$ cat config.mk
export PLATFORM = asap7
export DESIGN_NAME = pc_gen
export DESIGN_NICKNAME = d
export VERILOG_FILES = /design/src/rtl/pc_gen.sv
export SDC_FILE = /design/constraint.sdc
export NUM_CORES = 1
export LEC_CHECK = 0
export ABC_AREA = 1
export BUFFER_PORTS_ARGS = -buffer_cell BUFx2_ASAP7_75t_R
export CORE_MARGIN = 1
export CORE_UTILIZATION = 35
export CORNER = BC
export CTS_CLUSTER_SIZE = 20
export DETAILED_ROUTE_END_ITERATION = 12
export PLACE_DENSITY_LB_ADDON = 0.25
export SYNTH_ARGS = -nofsm -noshare
export SYNTH_HDL_FRONTEND = slang
export SYNTH_SLANG_ARGS = --single-unit
$ cat constraint.sdc
# times in ps, capacitances in fF
create_clock -name clk -period 400 [get_ports clk]
set_clock_uncertainty 20 [all_clocks]
set_input_delay 0 -clock clk [delete_from_list [all_inputs] [get_ports clk]]
set_output_delay 0 -clock clk [all_outputs]
set_load 1 [all_outputs]
$ cat src/rtl/pc_gen.sv
// Fetch program-counter generator: reset hold, sequential/branch/jump/register/exception
// next-PC selection, and a one-deep buffer for redirects that arrive while fetch is stalled.
module pc_gen #(
  parameter int               WIDTH        = 32,
  parameter logic [WIDTH-1:0] RESET_VECTOR = WIDTH'(32'h0000_3000),
  parameter logic [WIDTH-1:0] EXC_VECTOR   = WIDTH'(32'h0000_4180),
  parameter int               RESET_HOLD   = 2
) (
  input  logic             clk,
  input  logic             rst,
  input  logic             stall,
  input  logic             fetch_ready,
  output logic             fetch_valid,
  output logic [WIDTH-1:0] PC,
  input  logic             redirect_valid,
  input  logic [1:0]       redirect_kind,
  input  logic [WIDTH-1:0] redirect_base,
  input  logic [WIDTH-1:0] redirect_imm,
  input  logic             exc_req,
  output logic [WIDTH-1:0] exc_epc,
  output logic             redirect_pending,
  output logic             misalign
);

  localparam int CW = (RESET_HOLD > 1) ? $clog2(RESET_HOLD + 1) : 1;

  typedef enum logic {HOLD, RUN} state_e;
  localparam state_e RESET_STATE = (RESET_HOLD == 0) ? RUN : HOLD;

  state_e           state_q, state_d;
  logic [CW-1:0]    hold_q, hold_d;
  logic [WIDTH-1:0] pc_q, pc_d;
  logic [WIDTH-1:0] epc_q, epc_d;
  logic [WIDTH-1:0] buf_q, buf_d;
  logic             pend_q, pend_d;
  logic             mis_q, mis_d;

  logic [WIDTH-1:0] base_plus4;
  logic [WIDTH-1:0] region_tgt;
  logic [WIDTH-1:0] tgt;
  logic             tgt_misaligned;
  logic             redirect_ok;
  logic             running;
  logic             advance;

  assign running     = (state_q == RUN);
  // Gated by rst so fetch_valid is low during reset even when no hold is configured.
  assign fetch_valid = running & ~rst;
  assign advance     = running & fetch_valid & fetch_ready & ~stall;
  assign base_plus4  = redirect_base + WIDTH'(4);

  generate
    if (WIDTH > 28) begin : g_region_wide
      assign region_tgt = {base_plus4[WIDTH-1:28], redirect_imm[25:0], 2'b00};
    end else begin : g_region_narrow
      assign region_tgt = {redirect_imm[25:0], 2'b00};
    end
  endgenerate

  always_comb begin
    tgt            = pc_q;
    tgt_misaligned = 1'b0;
    case (redirect_kind)
      2'b00: tgt = base_plus4 + (redirect_imm << 2);
      2'b01: tgt = region_tgt;
      2'b10: begin
        tgt            = {redirect_imm[WIDTH-1:2], 2'b00};
        tgt_misaligned = |redirect_imm[1:0];
      end
      default: tgt = pc_q;
    endcase
  end

  assign redirect_ok = redirect_valid & (redirect_kind != 2'b11);

  always_comb begin
    state_d = state_q;
    hold_d  = hold_q;
    if (state_q == HOLD) begin
      hold_d = hold_q - CW'(1);
      if (hold_q == CW'(1)) state_d = RUN;
    end
  end

  // Priority: exception, live redirect, buffered redirect, sequential, buffer a new redirect.
  always_comb begin
    pc_d   = pc_q;
    epc_d  = epc_q;
    buf_d  = buf_q;
    pend_d = pend_q;
    mis_d  = 1'b0;
    if (running) begin
      if (exc_req) begin
        pc_d   = EXC_VECTOR;
        epc_d  = pc_q;
        pend_d = 1'b0;
      end else if (advance && redirect_ok) begin
        pc_d   = tgt;
        pend_d = 1'b0;
        mis_d  = tgt_misaligned;
      end else if (advance && pend_q) begin
        pc_d   = buf_q;
        pend_d = 1'b0;
      end else if (advance) begin
        pc_d = pc_q + WIDTH'(4);
      end else if (redirect_ok) begin
        buf_d  = tgt;
        pend_d = 1'b1;
        mis_d  = tgt_misaligned;
      end
    end
  end

  always_ff @(posedge clk or posedge rst) begin
    if (rst) begin
      state_q <= RESET_STATE;
      hold_q  <= CW'(RESET_HOLD);
      pc_q    <= RESET_VECTOR;
      epc_q   <= '0;
      buf_q   <= '0;
      pend_q  <= 1'b0;
      mis_q   <= 1'b0;
    end else begin
      state_q <= state_d;
      hold_q  <= hold_d;
      pc_q    <= pc_d;
      epc_q   <= epc_d;
      buf_q   <= buf_d;
      pend_q  <= pend_d;
      mis_q   <= mis_d;
    end
  end

  assign PC               = pc_q;
  assign exc_epc          = epc_q;
  assign redirect_pending = pend_q;
  assign misalign         = mis_q;

endmodule

==> metrics.md, run 1 <==
| Metric | Value |
|---|---|
| Max Clk Rate | `2610 MHz` |
| Synth-to-Final Area Change | `18.7%` |
| Ports | `139` |
| Startpoint Class | `flop` |
| Crit Path Max Fanout | `5` |
| Skew-Pair Late Insertion Delay | `52 ps` |
| Fin crit share | `95.9%` |
| DR WL/cell | `2.05 um` |
| Largest net degree at the start of global routing | `50` |
| Port bufs | `138` |
| Max cap viols | `0` |
| Site Rows | `77` |
| TNS Setup | `0 ps` |
| Gr usage total | `8.76%` |
| M3 WL post-DR | `1790 um` |
| Async set-or-reset flop fraction in the synthesized netlist | `100%` |
| Most frequent cells after synthesis | `217 x INVx1, 193 x NOR2x1, 146 x NAND2x1, 141 x AO21x1, 111 x OAI21x1` |
| # setup viols final | `0` |
| CTS tree | `done` |
| Most frequent cell after synthesis | `INVx1` |
| Via density | `6.64` |
| Total Power | `980 uW` |
| Final hold vios | `0` |
| Worst hold path type | `in2reg` |
| Sink Count | `101` |
| Final Max Tran Viols | `0` |
| Die ar. | `535 sq um` |
| Worst reg2reg path depth | `15` |
| Main synth FF type | `DFFASRHQNx1` |
| Uppermost layer routed | `M5` |
| Final layout net count | `1784` |
| Initial DRC count | `184` |
| WL final | `3830 um` |
| Avg Inst Size Synth | `0.116 sq um` |
| Leakage power | `102 nW` |
| Synthesized cell area | `156 sq um` |
| Peak supply drop | `0.00198 V` |
| Critical path class | `reg2reg` |
| Yosys top cell by area | `DFFASRHQNx1` |
| Run status | `completed` |
| Die height | `23.1 um` |
| CP max stage cell | `DFFASRHQNx1` |
| RSZ-0062 raised after global routing | `no` |
| Syn Inst Count | `1349` |
| RD Place Congestion | `0.562` |
| Post-synth top area share | `24.5%` |
| Synth top area cells | `DFFASRHQNx1 24%, NOR2x1 11%, OAI21x1 8.3%` |
| Remaining antenna violation count after routing | `0` |
| Slew at the pin with the worst max-slew slack | `145 ps` |
| Wl on M2 | `1650 um` |
| Synth warn | `1` |
| Antenna cells | `0` |
| Post-CTS repair timing setup buffer count | `0` |
| CTS Root Cell | `BUFx4` |
| TritonCTS Buffers | `9` |
| Yosys cell types | `46` |
| Post-synthesis register bit count | `101` |
| Clk pin slew, worst setup/hold paths | `23 ps` |
| M4 WL | `295 um` |
| Number of fill cells | `2406` |
| First-pass GRT wire length | `5980 um` |
| Worst EP arrival | `400 ps` |
| Max incr delay on CP | `57 ps` |
| Detailed Routing Iterations Pass 1 | `4` |
| Post-CTS sizing | `0` |
| Clk buf depth | `2` |
| Detail Placement HPWL | `3100 um` |
| Cells along the critical path | `NOR2x1, AND3x1, NAND2x1, OR4x1, NOR2x1, INVx2, NOR2x1, AND4x2, NAND2x1, INVx1, NAND2x1, XOR2x2, AOI21x1, AOI21x1, OAI21x1` |
| WP data required | `416 ps` |
| Core area | `438 sq um` |
| Post-Route Utilization | `42.4%` |
| Worst Hold Path Cells | `8` |
| H-tree Lvls | `3` |
| Residual DRC | `0` |
| Die Width | `23.1 um` |
| Fraction of layout cells with a size suffix above 1 | `29.1%` |
| CP Capture Type | `flop` |
| Grt ovf | `0` |
| Vias in the first global route | `11350` |
| P per Cell Area | `5280 mW/mm^2` |
| Rel. slew slack | `54.7%` |
| Time the worst path needs with I/O delays and setup | `384 ps` |
| Initial Utilization | `35.7%` |
| Vias post-DR | `12415` |
| Post-synthesis sequential area ratio | `24.5%` |
timing repair:
action                                  CTS  global route
hold buffers                            155             0
endpoints found under the hold margin   122             0
endpoints found under the setup margin    0             0
flip-flops by register name, summed over array words and instances (netlist names):
register / flops
running: 1
misalign: 1
exc_epc: 32
PC: 32
hold_q: 2
redirect_pending: 1
buf_q: 32
layout by cell type, fill, tap and decap left out, types with 4 or more instances in the layout:
| cell | Yosys | routed |
|---|---|---|
| NAND2x1 | 146 | 146 |
| XOR2x1 | 5 | 5 |
| XNOR2x2 | 7 | 7 |
| TIEHIx1 | 1 | 101 |
| INVx1 | 217 | 216 |
| AOI22x1 | 7 | 7 |
| BUFx3 | 5 | 9 |
| BUFx8 | 0 | 5 |
| AND2x2 | 28 | 28 |
| OAI21x1 | 111 | 111 |
| AO221x1 | 8 | 8 |
| BUFx6f | 4 | 4 |
| BUFx4 | 2 | 9 |
| AOI21x1 | 73 | 73 |
| NOR2x2 | 13 | 14 |
| AND3x1 | 19 | 19 |
| OA211x2 | 8 | 8 |
| BUFx2 | 44 | 293 |
| DFFASRHQNx1 | 101 | 101 |
| OA21x2 | 40 | 40 |
| NOR3x1 | 15 | 15 |
| NAND2x2 | 21 | 21 |
| AO21x1 | 141 | 141 |
| OR2x2 | 8 | 8 |
| AO32x1 | 4 | 4 |
| OAI22x1 | 11 | 11 |
| NOR2x1 | 193 | 192 |
| XOR2x2 | 29 | 29 |
| INVx2 | 7 | 8 |
| AO22x1 | 26 | 26 |
| NAND3x1 | 33 | 33 |
layer usage:
layer,vias to the layer above,global-route usage [%]
M4,86,1.54
M6,0,0
M2,6794,22.2
M1,4979,-
M3,556,16.9
M5,0,2.02
M7,-,0
metrics by stage:
step                      instance area, sq um  std cells  setup WS [ps]  hold slack (ps)
after floorplan                            161       1449           45.2            -14.0
after global placement                     172       1699           30.4             3.99
after detailed placement                   172       1699           23.5             4.13
after CTS                                  186       1870           18.6            0.202
after global routing                       186       1870           4.40             1.14
final                                      186       1870           16.5             2.51
report_power, final:
group | switching, mW | internal [mW] | leakage, nW
sequential | 0.0199 | 0.283 | 10.7
clock | 0.128 | 0.113 | 1.56
combinational | 0.252 | 0.185 | 89.6
layout make-up:
type	instances	area [sq um]	share of cell area, %
timing repair buffer	306	22.7	12.3
clock buffer	14	1.79	0.967
tap	154	4.49	2.42
clock inverter	2	0.160	0.0865
sequential	101	38.3	20.6
tie	101	4.42	2.38
inverter	225	9.99	5.38
multi-input combinational	967	104	55.9
worst max-delay path, delay by kind of cell (launching register included):
kind / cells / cell delay, ps
xor+xnor: 1 / 23
compound gates: 3 / 30
flops: 1 / 57
buf+inv: 2 / 29
simple gates: 9 / 204
worst paths after layout:
check                      slack, ps         startpoint               end
max                               16              PC[2]            PC[29]
min                                3  redirect_base[30]         buf_q[30]
max reg2reg                       16              PC[2]            PC[29]
min reg2reg                       18             PC[13]            PC[13]
max in group asynchronous        281                rst            PC[13]
min in group asynchronous         17                rst  redirect_pending
kinds of logic after synthesis:
family          synth area share (%)
fa+ha+maj                      0.298
compound gates                  30.0
simple gates                    31.6
other cells                   0.0280
xor+xnor                        4.36
flops                           24.5
buf+inv                         9.21
(Power assumes the default switching activity.)
==> inputs of run 2 (changes only) <==
--- a/config.mk
+++ b/config.mk
@@ -7,11 +7,14 @@
 export LEC_CHECK = 0
 export ABC_AREA = 1
 export BUFFER_PORTS_ARGS = -buffer_cell BUFx2_ASAP7_75t_R
+export CELL_PAD_IN_SITES_DETAIL_PLACEMENT = 0
+export CELL_PAD_IN_SITES_GLOBAL_PLACEMENT = 1
 export CORE_MARGIN = 1
 export CORE_UTILIZATION = 35
 export CORNER = BC
 export CTS_CLUSTER_SIZE = 20
 export DETAILED_ROUTE_END_ITERATION = 12
+export MAX_ROUTING_LAYER = M5
 export PLACE_DENSITY_LB_ADDON = 0.25
 export SYNTH_ARGS = -nofsm -noshare
 export SYNTH_HDL_FRONTEND = slang
==> metrics.md, run 2 (same netlist as run 1, synthesis figures left out) <==
| Metric | Value |
|---|---|
| CTS Root Cell | `BUFx4` |
| Critical path class | `reg2reg` |
| Synth-to-Final Area Change | `18.2%` |
| WL final | `4010 um (+4.7%)` |
| Port bufs | `138 (unchanged)` |
| Skew-Pair Late Insertion Delay | `53 ps (about the same)` |
| Max cap viols | `0 (unchanged)` |
| RD Place Congestion | `0.619 (+10%)` |
| Initial DRC count | `199 (+8.2%)` |
| Worst hold path type | `in2reg` |
| Fraction of layout cells with a size suffix above 1 | `28.8% (-0.29 points)` |
| Detail Placement HPWL | `3210 um (+3.4%)` |
| Time the worst path needs with I/O delays and setup | `371 ps (-12.7 ps)` |
| Max Clk Rate | `2700 MHz (+3.4%)` |
| Die ar. | `535 sq um (unchanged)` |
| Vias post-DR | `12426 (+0.089%)` |
| Ports | `139 (unchanged)` |
| Commonest non-fill, non-tap cell in the layout | `BUFx2` |
| Sequential Power Share | `31.4% (+0.5 points)` |
| Final hold vios | `0 (unchanged)` |
| Final Max Tran Viols | `0 (unchanged)` |
| P_int | `560 uW (-3.5%)` |
| Dominant delay contributor by cell family on the critical path | `simple AND/OR/NAND/NOR gates` |
| Largest net degree at the start of global routing | `65 (+30%)` |
| Startpoint Class | `flop` |
| Crit Path Max Fanout | `5 (unchanged)` |
| Peak supply drop | `0.00258 V (+30%)` |
| Comb pwr share | `45.2% (+0.6 points)` |
| Clk buf depth | `2 (unchanged)` |
| Switching share of power | `41.9% (+1.1 points)` |
| Initial Utilization | `35.7% (unchanged)` |
| Detailed Routing Iterations Pass 1 | `4 (unchanged)` |
| Vias in the first global route | `11617 (+2.4%)` |
| Final non-filler cell area | `185 sq um (-0.38%)` |
| Post-Place Worst Slack | `38.6 ps (+15.0 ps)` |
| DR WL/cell | `2.15 um (+5.1%)` |
| Cell Area, Placed | `172 sq um (unchanged)` |
| # setup viols final | `0 (unchanged)` |
| P per Cell Area | `5220 mW/mm^2 (-1.2%)` |
| Remaining antenna violation count after routing | `0 (unchanged)` |
| Clk pin slew, worst setup/hold paths | `23 ps (about the same)` |
| Leakage power | `101 nW (-0.34%)` |
| Sink Count | `101 (unchanged)` |
| Fin crit share | `92.7% (-3.2 points)` |
| Run status | `completed` |
| CTS tree | `done` |
| Post-CTS repair timing setup buffer count | `0 (unchanged)` |
| Die Width | `23.1 um (unchanged)` |
| TritonCTS Buffers | `9 (unchanged)` |
| WP data required | `417 ps (about the same)` |
| Grt ovf | `0 (unchanged)` |
| Via density | `6.67 (+0.46%)` |
| Die height | `23.1 um (unchanged)` |
| Worst EP arrival | `388 ps (-12 ps)` |
| H-tree Lvls | `3 (unchanged)` |
| Clock power share | `23.4% (-1.2 points)` |
| Residual DRC | `0 (unchanged)` |
| Slew at the pin with the worst max-slew slack | `152 ps (+6.67 ps)` |
| Site Rows | `77 (unchanged)` |
| CP max stage cell | `DFFASRHQNx1` |
| Rel. slew slack | `52.6% (-2.1 points)` |
| Final layout net count | `1778 (-0.34%)` |
| RSZ-0062 raised after global routing | `no` |
| Commonest cells after routing, fill and taps aside | `288 x BUFx2, 216 x INVx1, 192 x NOR2x1` |
| Post-Route Utilization | `42.2% (-0.16 points)` |
| Gr usage total | `11.9% (+3.1 points)` |
| First-pass GRT wire length | `6190 um (+3.5%)` |
| Core area | `438 sq um (unchanged)` |
| Max incr delay on CP | `56 ps (about the same)` |
| TNS Setup | `0 ps (unchanged)` |
| Post-route setup slack | `29.1 ps (+12.7 ps)` |
| Net switching power | `404 uW (+1.0%)` |
| WP buf/inv | `2 (unchanged)` |
| Cells along the critical path | `NOR2x1, AND3x1, NAND2x1, OR4x1, NOR2x1, INVx2, NOR2x1, AND4x2, NAND2x1, INVx1, NAND2x1, XOR2x2, AOI21x1, AOI21x1, OAI21x1` |
| CP Capture Type | `flop` |
| Antenna cells | `0 (unchanged)` |
-- run 2: worst reg2reg max path, stage delays in order, from the launching register on --
cell and delay (ps):
DFFASRHQNx1 56, NOR2x1 19, AND3x1 27, NAND2x1 16, OR4x1 32, NOR2x1 15, INVx2 11, NOR2x1 17
AND4x2 38, NAND2x1 17, INVx1 18, NAND2x1 15, XOR2x2 23, AOI21x1 10, AOI21x1 9, OAI21x1 11
-- run 2: cell type report --
| class | count | area (sq um) |
|---|---|---|
| clock inverters | 3 | 0.219 |
| repair buffers | 300 | 22.3 |
| inverters | 225 | 9.99 |
| multi-input cells | 967 | 104 |
| well taps | 154 | 4.49 |
| flip-flops and latches | 101 | 38.3 |
| fillers | 2466 | 253 |
| clock buffers | 12 | 1.46 |
| tie cells | 101 | 4.42 |
-- run 2: routing by layer --
metal | global-route usage [%] | vias up | routed length (um)
M3 | 18.3 | 504 | 1940
M5 | 2.10 | 0 | 109
M1 | - | 4963 | -
M2 | 22.6 | 6857 | 1720
M4 | 1.28 | 102 | 236
M7 | - | - | 0
M6 | - | 0 | 0
-- run 2: what timing repair did --
item,in CTS,in global routing
hold buffers,149,0
endpoints found under the hold margin,121,0
gates resized for setup,0,0
-- run 2: final timing paths --
path | startpoint | end | slack (ps) | cells past startpoint
max in group asynchronous | rst | buf_q[26] | 253 | 10
setup reg to reg | PC[2] | PC[29] | 29 | 15
hold reg to reg | PC[13] | PC[13] | 18 | 1
setup / recovery | PC[2] | PC[29] | 29 | 15
hold / removal | redirect_imm[25] | PC[25] | 2 | 8
min in group asynchronous | rst | PC[13] | 18 | 9
-- run 2: through the flow --
step,hold WS [ps],std cells,power [mW]
3_3_place_gp,6.24,1699,0.707
5_1_grt,1.22,1863,1.00
6_report,1.84,1863,0.964
3_5_place_dp,6.28,1699,0.708
2_1_floorplan,-14.0,1449,0.645
4_1_cts,0.0483,1863,0.970
-- run 2: power groups by stage --
stage | logic, mW | registers [mW] | clock network, mW
after global placement | 0.396 | 0.311 | 0
after global routing | 0.458 | 0.304 | 0.240
after floorplan | 0.336 | 0.309 | 0
after detailed placement | 0.398 | 0.310 | 0
final | 0.436 | 0.303 | 0.226
after CTS | 0.438 | 0.303 | 0.229
